===== src/rtl/pixel_pkg.sv =====
// rtl/pixel_pkg.sv - shared constants, frame sizing helpers and state encoding for the pixel packer
package pixel_pkg;

  localparam int BYTES_PER_PIXEL = 3;
  localparam int FIFO_DATA_WIDTH = 16;

  typedef enum logic [1:0] {
    IDLE,
    ACTIVE,
    PAD
  } state_t;

  function automatic int frame_bytes(input int n_strings, input int n_leds);
    return n_strings * n_leds * BYTES_PER_PIXEL;
  endfunction

  // Odd byte totals round up: the last word carries a zero upper byte.
  function automatic int frame_words(input int n_strings, input int n_leds);
    return (frame_bytes(n_strings, n_leds) + 1) / 2;
  endfunction

endpackage


===== src/rtl/pixel_frame_packer_if.sv =====
// rtl/pixel_frame_packer_if.sv - host byte stream into the packer (master = host, slave = packer)
interface pixel_frame_packer_if;
  import pixel_pkg::*;

  logic [7:0] s_data;
  logic       s_valid;
  logic       s_sof;
  logic       s_ready;

  modport master (output s_data, output s_valid, output s_sof, input s_ready);
  modport slave  (input s_data, input s_valid, input s_sof, output s_ready);

endinterface


===== src/rtl/pixel_frame_packer_scaler.sv =====
// rtl/pixel_frame_packer_scaler.sv - two-stage registered byte scale (in*(scale+1))>>8 with valid/tag pipe
module byte_scaler
  import pixel_pkg::*;
#(
  parameter int TAG_W = 1
) (
  input  logic             clk,
  input  logic             reset,
  input  logic             in_valid,
  input  logic [7:0]       in_data,
  input  logic [7:0]       scale,
  input  logic [TAG_W-1:0] in_tag,
  output logic             out_valid,
  output logic [7:0]       out_data,
  output logic [TAG_W-1:0] out_tag,
  output logic             busy
);

  logic [15:0]      mult_a;
  logic [15:0]      mult_b;
  logic [15:0]      prod;
  logic             prod_valid;
  logic [TAG_W-1:0] prod_tag;

  // scale+1 makes 255 the identity and keeps the product inside 16 bits.
  assign mult_a = {8'h00, in_data};
  assign mult_b = {8'h00, scale} + 16'd1;
  assign busy   = prod_valid | out_valid;

  always_ff @(posedge clk) begin
    if (reset) begin
      prod       <= '0;
      prod_valid <= 1'b0;
      prod_tag   <= '0;
      out_valid  <= 1'b0;
      out_data   <= '0;
      out_tag    <= '0;
    end else begin
      prod       <= mult_a * mult_b;
      prod_valid <= in_valid;
      prod_tag   <= in_tag;
      out_valid  <= prod_valid;
      out_data   <= prod[15:8];
      out_tag    <= prod_tag;
    end
  end

endmodule


===== src/rtl/pixel_frame_packer.sv =====
// rtl/pixel_frame_packer.sv - host RGB bytes to scaled G,R,B 16-bit FIFO words, always whole frames
module pixel_frame_packer
  import pixel_pkg::*;
#(
  parameter int N_STRINGS         = 4,
  parameter int N_LEDS_PER_STRING = 150,
  parameter int FIFO_ADDR_WIDTH   = 12,
  parameter int SPACE_MARGIN      = 4
) (
  input  logic                       clk,
  input  logic                       reset,
  input  logic [7:0]                 brightness,
  pixel_frame_packer_if.slave        s,
  input  logic [FIFO_ADDR_WIDTH:0]   fifo_full_count,
  output logic [FIFO_DATA_WIDTH-1:0] fifo_wr_data,
  output logic                       fifo_wr_en,
  output logic                       frame_done,
  output logic                       frame_padded,
  output logic                       byte_dropped,
  output logic                       busy
);

  localparam int TOTAL_BYTES  = frame_bytes(N_STRINGS, N_LEDS_PER_STRING);
  localparam int TOTAL_WORDS  = frame_words(N_STRINGS, N_LEDS_PER_STRING);
  localparam int BCW          = $clog2(TOTAL_BYTES + 1);
  localparam int WCW          = $clog2(TOTAL_WORDS + 1);
  localparam int ACCEPT_LIMIT = 2 ** FIFO_ADDR_WIDTH - SPACE_MARGIN;
  localparam logic [BCW-1:0] LAST_BYTE = BCW'(TOTAL_BYTES - 1);
  localparam logic [WCW-1:0] LAST_WORD = WCW'(TOTAL_WORDS - 1);

  state_t         state;
  logic [BCW-1:0] byte_cnt;
  logic [7:0]     bright_lat;
  logic           space_ok;
  logic           accept;
  logic           pad_inject;
  logic           in_valid;
  logic [7:0]     in_data;

  assign s.s_ready  = space_ok && ((state == IDLE) ||
                                   (state == ACTIVE && !(s.s_valid && s.s_sof)));
  assign accept     = s.s_valid && s.s_ready;
  assign pad_inject = (state == PAD) && space_ok;
  assign in_valid   = pad_inject || (accept && (state == ACTIVE || s.s_sof));
  assign in_data    = pad_inject ? 8'h00 : s.s_data;

  always_ff @(posedge clk) begin
    if (reset) begin
      state        <= IDLE;
      byte_cnt     <= '0;
      bright_lat   <= '0;
      space_ok     <= 1'b0;
      byte_dropped <= 1'b0;
    end else begin
      space_ok     <= 32'(fifo_full_count) < ACCEPT_LIMIT;
      byte_dropped <= (state == IDLE) && accept && !s.s_sof;
      case (state)
        IDLE: if (accept && s.s_sof) begin
          bright_lat <= brightness;
          byte_cnt   <= BCW'(1);
          state      <= ACTIVE;
        end
        ACTIVE: if (s.s_valid && s.s_sof) begin
          state <= PAD;
        end else if (accept) begin
          byte_cnt <= byte_cnt + 1'b1;
          if (byte_cnt == LAST_BYTE) state <= IDLE;
        end
        PAD: if (space_ok) begin
          byte_cnt <= byte_cnt + 1'b1;
          if (byte_cnt == LAST_BYTE) state <= IDLE;
        end
        default: state <= IDLE;
      endcase
    end
  end

  // Collect R,G then hand the whole pixel to an issue buffer so the next pixel can fill meanwhile.
  logic [1:0] pos;
  logic [7:0] hold_r, hold_g;
  logic [7:0] iss_g, iss_r, iss_b, iss_scale;
  logic [1:0] iss_cnt;
  logic       iss_pad;
  logic [7:0] sc_in;

  always_ff @(posedge clk) begin
    if (reset) begin
      pos       <= '0;
      hold_r    <= '0;
      hold_g    <= '0;
      iss_g     <= '0;
      iss_r     <= '0;
      iss_b     <= '0;
      iss_scale <= '0;
      iss_cnt   <= '0;
      iss_pad   <= 1'b0;
    end else begin
      if (iss_cnt != 2'd0) iss_cnt <= iss_cnt - 2'd1;
      if (in_valid) begin
        if (pos == 2'd2) begin
          pos       <= '0;
          iss_g     <= hold_g;
          iss_r     <= hold_r;
          iss_b     <= in_data;
          iss_scale <= bright_lat;
          iss_pad   <= (state == PAD);
          iss_cnt   <= 2'd3;
        end else begin
          pos <= pos + 2'd1;
          if (pos == 2'd0) hold_r <= in_data;
          else             hold_g <= in_data;
        end
      end
    end
  end

  always_comb begin
    sc_in = iss_b;
    case (iss_cnt)
      2'd3:    sc_in = iss_g;
      2'd2:    sc_in = iss_r;
      default: sc_in = iss_b;
    endcase
  end

  logic       sc_valid;
  logic [7:0] sc_data;
  logic       sc_pad;
  logic       sc_busy;

  byte_scaler #(.TAG_W(1)) u_scaler (
    .clk      (clk),
    .reset    (reset),
    .in_valid (iss_cnt != 2'd0),
    .in_data  (sc_in),
    .scale    (iss_scale),
    .in_tag   (iss_pad),
    .out_valid(sc_valid),
    .out_data (sc_data),
    .out_tag  (sc_pad),
    .busy     (sc_busy)
  );

  logic           have_lo;
  logic [7:0]     lo_byte;
  logic [BCW-1:0] pk_cnt;
  logic [WCW-1:0] word_cnt;

  always_ff @(posedge clk) begin
    if (reset) begin
      have_lo      <= 1'b0;
      lo_byte      <= '0;
      pk_cnt       <= '0;
      word_cnt     <= '0;
      fifo_wr_en   <= 1'b0;
      fifo_wr_data <= '0;
      frame_done   <= 1'b0;
      frame_padded <= 1'b0;
    end else begin
      fifo_wr_en   <= 1'b0;
      frame_done   <= 1'b0;
      frame_padded <= 1'b0;
      if (sc_valid) begin
        pk_cnt <= pk_cnt + 1'b1;
        if (have_lo || pk_cnt == LAST_BYTE) begin
          fifo_wr_en   <= 1'b1;
          fifo_wr_data <= have_lo ? {sc_data, lo_byte} : {8'h00, sc_data};
          have_lo      <= 1'b0;
          if (word_cnt == LAST_WORD) begin
            word_cnt     <= '0;
            pk_cnt       <= '0;
            frame_done   <= 1'b1;
            frame_padded <= sc_pad;
          end else begin
            word_cnt <= word_cnt + 1'b1;
          end
        end else begin
          lo_byte <= sc_data;
          have_lo <= 1'b1;
        end
      end
    end
  end

  assign busy = (state != IDLE) || (pos != 2'd0) || (iss_cnt != 2'd0) || sc_busy || have_lo;

endmodule


===== src/flat_wrapper.sv =====
// flat-port wrapper written by rule: the top's interface ports become plain ports
module pixel_frame_packer_flat import pixel_pkg::*;
#(
  parameter int N_STRINGS         = 4,
  parameter int N_LEDS_PER_STRING = 150,
  parameter int FIFO_ADDR_WIDTH   = 12,
  parameter int SPACE_MARGIN      = 4
)
  (clk, reset, brightness, fifo_full_count, fifo_wr_data, fifo_wr_en, frame_done, frame_padded, byte_dropped, busy, s_s_data, s_s_valid, s_s_sof, s_s_ready);
  pixel_frame_packer_if s_i ();
  input  logic clk;
  input  logic reset;
  input  logic [7:0] brightness;
  input  logic [FIFO_ADDR_WIDTH:0] fifo_full_count;
  output logic [FIFO_DATA_WIDTH-1:0] fifo_wr_data;
  output logic fifo_wr_en;
  output logic frame_done;
  output logic frame_padded;
  output logic byte_dropped;
  output logic busy;
  input wire logic [$bits(s_i.s_data)-1:0] s_s_data;
  input wire logic [$bits(s_i.s_valid)-1:0] s_s_valid;
  input wire logic [$bits(s_i.s_sof)-1:0] s_s_sof;
  output wire logic [$bits(s_i.s_ready)-1:0] s_s_ready;
  assign s_i.s_data = s_s_data;
  assign s_i.s_valid = s_s_valid;
  assign s_i.s_sof = s_s_sof;
  assign s_s_ready = s_i.s_ready;
  pixel_frame_packer #(.N_STRINGS(N_STRINGS), .N_LEDS_PER_STRING(N_LEDS_PER_STRING), .FIFO_ADDR_WIDTH(FIFO_ADDR_WIDTH), .SPACE_MARGIN(SPACE_MARGIN)) u_core (.clk(clk), .reset(reset), .brightness(brightness), .s(s_i), .fifo_full_count(fifo_full_count), .fifo_wr_data(fifo_wr_data), .fifo_wr_en(fifo_wr_en), .frame_done(frame_done), .frame_padded(frame_padded), .byte_dropped(byte_dropped), .busy(busy));
endmodule

===== config.mk =====
export PLATFORM = asap7
export DESIGN_NAME = pixel_frame_packer_flat
export DESIGN_NICKNAME = d
export VERILOG_FILES = /design/src/rtl/pixel_pkg.sv /design/src/rtl/pixel_frame_packer_if.sv /design/src/rtl/pixel_frame_packer_scaler.sv /design/src/rtl/pixel_frame_packer.sv /design/src/flat_wrapper.sv
export SDC_FILE = /design/constraint.sdc
export NUM_CORES = 1
export LEC_CHECK = 0
export BUFFER_PORTS_ARGS = -buffer_cell BUFx3_ASAP7_75t_R
export CAP_MARGIN = 10
export CORE_MARGIN = 1
export CORE_UTILIZATION = 60
export CORNER = TC
export DETAILED_ROUTE_END_ITERATION = 12
export GPL_TIMING_DRIVEN = 0
export PLACE_DENSITY = 0.78
export SLEW_MARGIN = 5
export SYNTH_ARGS = -nofsm -noshare
export SYNTH_HDL_FRONTEND = slang
export SYNTH_SLANG_ARGS = --single-unit

===== constraint.sdc =====
# times in ps, capacitances in fF
create_clock -name clk -period 930 [get_ports clk]
set_input_delay 46.5 -clock clk [delete_from_list [all_inputs] [get_ports clk]]
set_output_delay 46.5 -clock clk [all_outputs]
set_load 2 [all_outputs]

-- Word level (Yosys, flattened, before mapping)
Cells that the tools add are included.
W data, S select, Z words.
- add/subtract/negate cells: 6
- $mul: 1
- div/mod/pow operators: 0
- magnitude comparators: 1
- equality and inequality tests: 13
- shift-type cells: 0
- mux-type cells: 24
- bitwise gates (word level): 6
- reduce and logical (&&, ||, !) cells: 36
- operator list (cell ; number):
    $mux W11 ; 6
    $pmux W11 S3 ; 1
    $add A11 B1 Y11 const B ; 2
    $eq A11 B11 Y1 const B ; 2
    $mux W2 ; 9
    $mul A8 B9 Y16 ; 1
    $mux W16 ; 1
    $pmux W8 S2 ; 1
    $lt A13 B12 Y1 const B ; 1
    $add A10 B1 Y10 const B ; 1
    $eq A10 B10 Y1 const B ; 1
    $mux W10 ; 1
    $add A8 B1 Y9 const B ; 1
    $logic_and A1 B1 Y1 ; 9
    $reduce_and A3 Y1 ; 3
    $eq A2 B2 Y1 const B ; 4
    $logic_or A1 B1 Y1 ; 8
    $mux W8 ; 1
    $reduce_and A2 Y1 ; 4
    $pmux W2 S3 ; 1
    $reduce_bool A2 Y1 ; 3
    $not A1 Y1 ; 5
    $reduce_and A5 Y1 ; 1
    $logic_not A2 Y1 ; 2
    other kinds (13) ; 18
- register bits: 153
- bits in latches: 0
- bits in writable memories: 0
- ROM bits: 0
- bits of input ports: 33
- output and inout bits: 22
- logic and storage cells: 115
- memories kept: 0

-- Longest topological paths before layout
Gate-level depths: netlist of run 1.
- depth after elaboration: 9
- mapped depth: 23
- gate-level depth less buffers: 20

-- By module
Synthesis of run 1 repeated with hierarchy kept, for this count alone.
- cells, all modules: 1010
- area total of the unflattened synthesis: 124.222 um2
- modules (own cells, without submodules) (module ; instances ; cells each ; area an instance (um2) ; sequential area each (um2)):
    pixel_frame_packer ; 1 ; 629 ; 80.554 ; 36.450
    byte_scaler ; 1 ; 381 ; 43.667 ; 5.832

-- Worst setup path before layout of run 1
No wires, ideal clock.
- path kind: reg2reg
- start: register u_core.iss_cnt[0]
- end: register u_core.u_scaler.prod[11]
- setup time: 17.2 ps
- arrival time: 779.0 ps
- required time: 912.8 ps
- slack: 133.8 ps
- stages on the path, launching flop included: 24
- buffers on the path: 3
- clock period less this slack: 796.2 ps
- cells stage by stage: DFFHQNx1 > BUFx3 > BUFx2 > NAND2x1 > OA211x2 > AO21x1 > BUFx2 > AND2x2 > FAx1 > INVx1 > FAx1 > INVx1 > FAx1 > INVx1 > FAx1 > NOR2x1 > OR2x2 > OR4x1 > OA211x2 > OA211x2 > OR2x2 > MAJx2 > XOR2x2 > AND2x2
- word-level cells in the longest chain between the ends: 3
- elaborated cells between the ends (all ways): 4
- those cells by class: mul (1); eq/ne (2); mux (1)
- ends and longest elaborated chain (what ; line ; source):
    start, declared ; pixel_frame_packer.sv:82 ; logic [1:0] iss_cnt;
    start signal, assigned ; pixel_frame_packer.sv:98 ; if (iss_cnt != 2'd0) iss_cnt <= iss_cnt - 2'd1;
    $eq A2 B2 Y1 ; pixel_frame_packer.sv:119 ; case (iss_cnt)
    $pmux W8 S2 * ; pixel_frame_packer.sv:119 ;
    $mul A8 B9 Y16 * ; pixel_frame_packer_scaler.sv:39 ; prod <= mult_a * mult_b;
    end signal, assigned ; pixel_frame_packer_scaler.sv:39 ;
    end, declared ; pixel_frame_packer_scaler.sv:21 ; logic [15:0] prod;
Every way passes the cells marked *; elsewhere a longest branch is shown, timed or not.
A chain may end at the register's enable or synchronous reset.

-- Worst setup path in the final report of run 1
Ends and elaborated chain as after synthesis.

==> run summary, run 1 <==
Status -> finished clean
Later-pin clock latency in the skew report -> 86 ps
Vias per cell -> 7.20
Final count of negative-setup-slack endpoints -> 0
GRT Overall Usage -> 10.3%
Drt wl/cell -> 1.87 microns
Total die area -> 263 sq um
Net Count, Synth -> 1,021
Largest net degree at the start of global routing -> 17
Vias -> 8,327
Longest Clk Path Bufs -> 2
Slew Viols, Final -> 0
Slew @ Worst Pin -> 125 ps
Crit-path max FO -> 10
Top_reg_cell synth -> DFFHQNx1
Vias in the first global route -> 7,684
PD cells -> 2880 nW/um^2
Worst Setup End Kind -> flop
H-tree Lvls -> 4
Number of max-cap violations -> 0
Post-DP HPWL -> 1.64 mm
Initial Utilization -> 61.0%
P&R area growth vs syn -> 12.4%
RSZ-0062 raised after global routing -> false
Worst Skew -> 7.34 ps
Netlist cell types -> 44
Antenna viol nets, final -> 0
TritonCTS Buffers -> 17
Synth Instances -> 958
Top-level port count -> 55
Async SR Flop Fraction -> 0%
Mapped Area -> 121 sq um
Hold Path Class -> primary input to flop
Seq cells post-synth -> 145
Setup TNS -> 0 ps
Global-route wire length before repair -> 3.58 mm
Synth cell count leaders -> DFFHQNx1 (145), INVx1 (133), NAND2x1 (107)
Post-synth top area cell -> DFFHQNx1
Yosys Warn Count -> 1
Lkg Pwr -> 142 nW
Antenna Diode Count -> 0
Die height -> 16.2 microns
Core area -> 199 sq um
Top cell type's share of synthesized area -> 34.9%
CTS tree -> built
CTS root buf -> BUFx4
Power, Total -> 392 uW
Sequential area share after synthesis -> 34.9%
Non-Filler Instances -> 1,157
Total wire length -> 2.16 mm
Post_cts resized -> 0
CP Data Required Time -> 999 ps
DRC -> 0
Row cnt -> 52
Count leader, synth -> DFFHQNx1
Slew headroom -> 60.8%
Post-CTS Setup Bufs -> 0
WL M2 -> 825 microns
Final nets -> 1,103
Worst-path clk slew -> 17 ps
Worst setup path class -> flop to flop
Routed wl M3 -> 1.12 mm
Fin Hold WS -> 5.64 ps
Port Buffers -> 51
Fraction of layout cells with a size suffix above 1 -> 39.9%
1st-iter DRT viols -> 201
Final hold vios -> 0
PnR worst setup slack -> 69.7 ps
Synthesized area per cell -> 0.126 sq um
Synth area leaders -> DFFHQNx1 (35%), OA211x2 (8.9%), NAND2x1 (7.7%)
Fmax -> 1160 MHz
Worst vdd ir -> 1.48 mV
Grt ovf -> 0
Gp weighted congestion -> 0.546
Worst Path Arrival -> 930 ps
M4 routed WL -> 164 microns
Min Tclk post-route -> 860 ps
Dpl cells -> 1,113
CP startpoint kind -> flop
First-pass DRT Iterations -> 4
Clock Sink Count -> 145
Setup WS pre-CTS -> 76.3 ps
Final Cycle Share -> 92.5%
Max layer used -> M5
Die W -> 16.2 microns
-- worst max-delay path, stage by stage (launching register included) --
cell and delay [ps]:
DFFHQNx1 55, BUFx3 31, BUFx2 40, NAND2x1 12, OA211x2 37, AO21x1 39, BUFx2 40, AND2x2 28
FAx1 40, INVx1 21, FAx1 43, INVx1 22, FAx1 42, INVx1 19, FAx1 78, NOR2x1 34
OR2x2 32, OR4x1 35, OA211x2 36, OA211x2 44, OR2x2 27, MAJx2 30, XOR2x2 35, AND2x2 19
-- state kept, by name, summed over array words and instances (netlist names), 8 cells and up --
register / cells
u_core.hold_r: 8
u_core.pk_cnt: 11
u_core.bright_lat: 8
u_core.iss_b: 8
u_core.iss_g: 8
u_core.byte_cnt: 11
u_core.iss_r: 8
u_core.fifo_wr_data: 16
u_core.word_cnt: 10
u_core.u_scaler.prod: 8
u_core.u_scaler.out_data: 8
u_core.lo_byte: 8
u_core.iss_scale: 8
u_core.hold_g: 8
-- report_power, final --
group	internal (mW)	switching (mW)	leakage, nW
registers	0.186	0.00106	31.7
clock network	0.101	0.0877	8.11
logic	0.00758	0.00826	102
total	0.295	0.0971	142
-- per-layer routing --
metal / up-vias / global-route usage (%)
M6: 0 / 0
M5: 0 / 2.37
M2: 4574 / 23.5
M3: 408 / 21.8
M1: 3285 / -
M7: - / 0
M4: 60 / 2.08
-- worst paths after layout --
kind / startpoint / endpoint / slack [ps] / cells past startpoint
setup / recovery: u_core.iss_cnt[0] / u_core.u_scaler.prod[11] / 70 / 23
hold / removal: reset / u_core.fifo_wr_data[0] / 6 / 3
setup reg to reg: u_core.iss_cnt[0] / u_core.u_scaler.prod[11] / 70 / 23
hold reg to reg: u_core.u_scaler.prod[8] / u_core.u_scaler.out_data[0] / 44 / 1
-- placed cells by master, fill, tap and decap left out, types with 2 or more instances in the layout --
cell type     count
OR3x1            38
AOI211x1         10
OR2x2            35
AOI21x1          15
OR4x1             9
FAx1             30
INVx3             2
AO22x1            2
INVx1           133
NAND2x1         107
XNOR2x2          22
OAI22x1           9
OA21x2           21
AO21x1           24
DFFHQNx1        145
NAND3x1           2
INVx5             2
AND3x2            2
AND2x2           71
OR5x1             2
NOR2x1           29
AND4x1           11
BUFx3            52
CKINVDCx6p67      3
BUFx10           17
AND5x1            3
AOI221x1          2
XOR2x2           13
BUFx2            59
AO221x1           2
AO32x1            7
OA211x2          92
OAI21x1          17
MAJx2            11
INVx8             3
XNOR2x1           6
AND3x1           28
-- kinds of logic after synthesis --
| group | Yosys count | share of synthesized area [%] |
|---|---|---|
| AO/OA/AOI/OAI | 205 | 20.0 |
| XOR/XNOR | 42 | 5.64 |
| adder cells (fa/ha/maj) | 41 | 6.24 |
| buffers and inverters | 184 | 7.97 |
| flip-flops | 145 | 34.9 |
| AND/OR/NAND/NOR | 341 | 25.3 |
-- area by class of cell --
type,count,area [sq um]
plain buffers,50,3.78
clock buffers,19,4.01
clock inverters,13,2.60
fillers,1044,62.5
inverters,134,5.88
multi-input cells,629,69.2
flip-flops and latches,145,42.3
well taps,104,3.03
repair buffers,63,5.34
-- timing repair --
action / CTS / global route
hold buffers: 11 / 1
endpoints found under the setup margin: 0 / 0
endpoints found under the hold margin: 11 / 1
-- through the flow --
stage	util (%)	cell area [sq um]
2_1_floorplan	-	121
3_3_place_gp	64.8	129
3_5_place_dp	64.8	129
4_1_cts	68.5	136
5_1_grt	68.5	136
6_report	68.5	136
Power figures use the tool's default switching activity.
==> run 2, diff against run 1 <==
- CORE_UTILIZATION: 60 -> 35
- PLACE_DENSITY: 0.78 -> 0.5
- SYNTH_HIERARCHICAL: not set -> 1
- SYNTH_MINIMUM_KEEP_SIZE: not set -> 0
==> run 2 against run 1 <==
Sequential share of layout area fell by 0.89 points. Synthesized cell count rose by 5.4%. Via count rose by 2.0%. Core utilization fell by 28 points. Flip-flop and latch count did not move. Area after synthesis rose by 2.5%. Maximum frequency rose by 4.2%. First-iteration DRC count fell by 7.5%. Highest routed layer unchanged.
==> run summary, run 2 <==
Slew @ Worst Pin -> 152 ps
Later-pin clock latency in the skew report -> 85 ps
Vias per cell -> 6.77
Die height -> 20.8 microns
Die W -> 20.8 microns
Total die area -> 434 sq um
Gp weighted congestion -> 0.547
RSZ-0062 raised after global routing -> false
CP startpoint kind -> flop
1st-iter DRT viols -> 186
PD cells -> 2840 nW/um^2
RR Startpoint -> u_core/iss_cnt[0]
Vias -> 8,493
Row cnt -> 69
Net Count, Synth -> 1,072
Top-level port count -> 55
Status -> finished clean
Port Buffers -> 52
Util after Layout -> 40.0%
R2R setup slack -> 104 ps
DRC -> 0
Worst Skew -> 5.09 ps
CTS tree -> built
Simple-gate portion of the synthesized area -> 27.6%
Mapped Area -> 124 sq um
Worst-path clk slew -> 16 ps
Clock Sink Count -> 145
Final Cycle Share -> 88.8%
Top_reg_cell synth -> DFFHQNx1
Dpl cells -> 1,200
Worst setup startpoint -> u_core/iss_cnt[0]
Synth Instances -> 1,010
XOR/XNOR Fraction of Synth Area -> 5.85%
Post-DP HPWL -> 1.90 mm
M2 track demand over resource -> 17.9%
First-pass DRT Iterations -> 4
Non-Filler Instances -> 1,254
Post-Place Cell Area -> 133 sq um
Seq cells post-synth -> 145
CP peak stage delay -> 71 ps
Fraction of layout cells with a size suffix above 1 -> 34.9%
Slew headroom -> 52.6%
Worst Path Arrival -> 897 ps
Crit-path cells -> BUFx2 -> NAND2x1 -> OA211x2 -> AO21x1 -> BUFx2 -> BUFx2 -> AND2x2 -> FAx1 -> INVx1 -> FAx1 -> INVx1 -> FAx1 -> INVx1 -> FAx1 -> INVx1 -> AO222x2 -> AO21x1 -> AO21x1 -> AOI221x1 -> AO211x2 -> AND5x2 -> XNOR2x1 -> AND2x4
Biggest register -> u_core/fifo_wr_data
GRT Overall Usage -> 7.27%
Netlist cell types -> 42
Longest Clk Path Bufs -> 2
Worst r2r path cells -> 23
Initial Utilization -> 35.5%
Filler Cell Count -> 1,834
Antenna Diode Count -> 0
Total wire length -> 2.54 mm
Antenna viol nets, final -> 0
Core area -> 350 sq um
Global-route wire length before repair -> 4.05 mm
Number of max-cap violations -> 0
Fin area -> 140 sq um
P&R area growth vs syn -> 12.9%
Fin Hold WS -> 9.29 ps
Top cell type's share of synthesized area -> 34.0%
Sequential area share after synthesis -> 34.0%
Crit-path max FO -> 10
Vias in the first global route -> 8,023
M4 Track Usage GR -> 1.87%
CP Capture Point -> u_core/u_scaler/prod[13]
Commonest non-fill, non-tap cell in the layout -> DFFHQNx1
Setup TNS -> 0 ps
Final count of negative-setup-slack endpoints -> 0
Setup WS pre-CTS -> 100 ps
TritonCTS Buffers -> 17
Power, Total -> 399 uW
Worst vdd ir -> 1.35 mV
Slew Viols, Final -> 0
Compound-Gate Fraction of Synth Area -> 18.2%
Async SR Flop Fraction -> 0%
Final nets -> 1,165
Fmax -> 1210 MHz
GRT M3 Usage -> 14.2%
Slowest CP cell -> FAx1
Synth area leaders -> DFFHQNx1 (34%), AO21x1 (5.9%), AND2x2 (5.6%)
Drt wl/cell -> 2.03 microns
Worst setup path class -> flop to flop
Hold Path Class -> primary input to flop
Count leader, synth -> DFFHQNx1
CTS root buf -> BUFx4
Synthesized area per cell -> 0.123 sq um
H-tree Lvls -> 4
Synth cell count leaders -> DFFHQNx1 (145), INVx1 (140), AO21x1 (84)
Post-CTS Setup Bufs -> 0
PnR worst setup slack -> 104 ps
R2R Path End -> u_core/u_scaler/prod[13]
Final hold vios -> 0
Post-synth top area cell -> DFFHQNx1
CP Data Required Time -> 1001 ps
Largest net degree at the start of global routing -> 17
Combinational family with the most area after synthesis -> simple AND/OR/NAND/NOR gates
Lkg Pwr -> 147 nW
Post-synthesis adder-cell area fraction -> 5.82%
Most frequent cells in the layout -> DFFHQNx1 (145), INVx1 (140), AO21x1 (84)
Max reg flops -> 16
Min Tclk post-route -> 826 ps
Grt ovf -> 0
Busiest grt layer -> M2
Biggest regs -> u_core/fifo_wr_data: 16 flops, u_core/byte_cnt: 11 flops, u_core/pk_cnt: 11 flops
Worst Setup End Kind -> flop
Yosys Warn Count -> 34
-- run 2: critical path: cells and delay by family, from the launching register on --
family / cells / cell delay (ps)
xor+xnor: 1 / 24
compound gates: 7 / 226
simple gates: 4 / 99
buf+inv: 7 / 189
flops: 1 / 55
fa+ha+maj: 4 / 210
-- run 2: metal layers --
| layer | up-vias | wire, microns |
|---|---|---|
| M7 | - | 0 |
| M6 | 0 | 0 |
| M5 | 0 | 27 |
| M4 | 24 | 114 |
| M3 | 241 | 1240 |
| M2 | 4734 | 1160 |
| M1 | 3494 | - |
-- run 2: worst min-delay path by stage --
stage | startpoint | to | slack, ps | cells after the start
3_5_place_dp | u_core/u_scaler/prod[13] | u_core/u_scaler/out_data[5] | 49 | 1
4_1_cts | brightness[1] | u_core/bright_lat[1] | 6 | 3
5_1_grt | brightness[1] | u_core/bright_lat[1] | 3 | 3
2_1_floorplan | reset | u_core/u_scaler/out_tag | 42 | 1
3_3_place_gp | u_core/u_scaler/prod[13] | u_core/u_scaler/out_data[5] | 49 | 1
6_report | brightness[0] | u_core/bright_lat[0] | 9 | 3
-- run 2: area by class of cell --
class                      instances  area (sq um)  area share [%]
buffer                            56          4.30            3.07
inverter                         142          6.24            4.45
clock inverter                     4         0.321           0.229
sequential                       145          42.3            30.2
multi-input combinational        667          71.4            50.9
timing repair buffer              74          6.15            4.39
clock buffer                      28          5.47            3.90
tap                              138          4.02            2.87
-- run 2: logic make-up (layout without fill, tap and decap cells) --
kind of cell | Yosys count | after routing
compound gates | 207 | 207
xor+xnor | 45 | 45
fa+ha+maj | 39 | 39
buf+inv | 198 | 304
flops | 145 | 145
simple gates | 376 | 376
-- run 2: power by group --
group          total (mW)  internal, mW  leakage [nW]  switching [mW]
logic              0.0158       0.00704           106         0.00865
clock network       0.195         0.122          8.42          0.0737
registers           0.187         0.187          31.7        0.000781
-- run 2: what timing repair did --
item	in CTS	in global routing
hold buffers	22	0
resized for setup	0	0
endpoints found under the hold margin	36	0
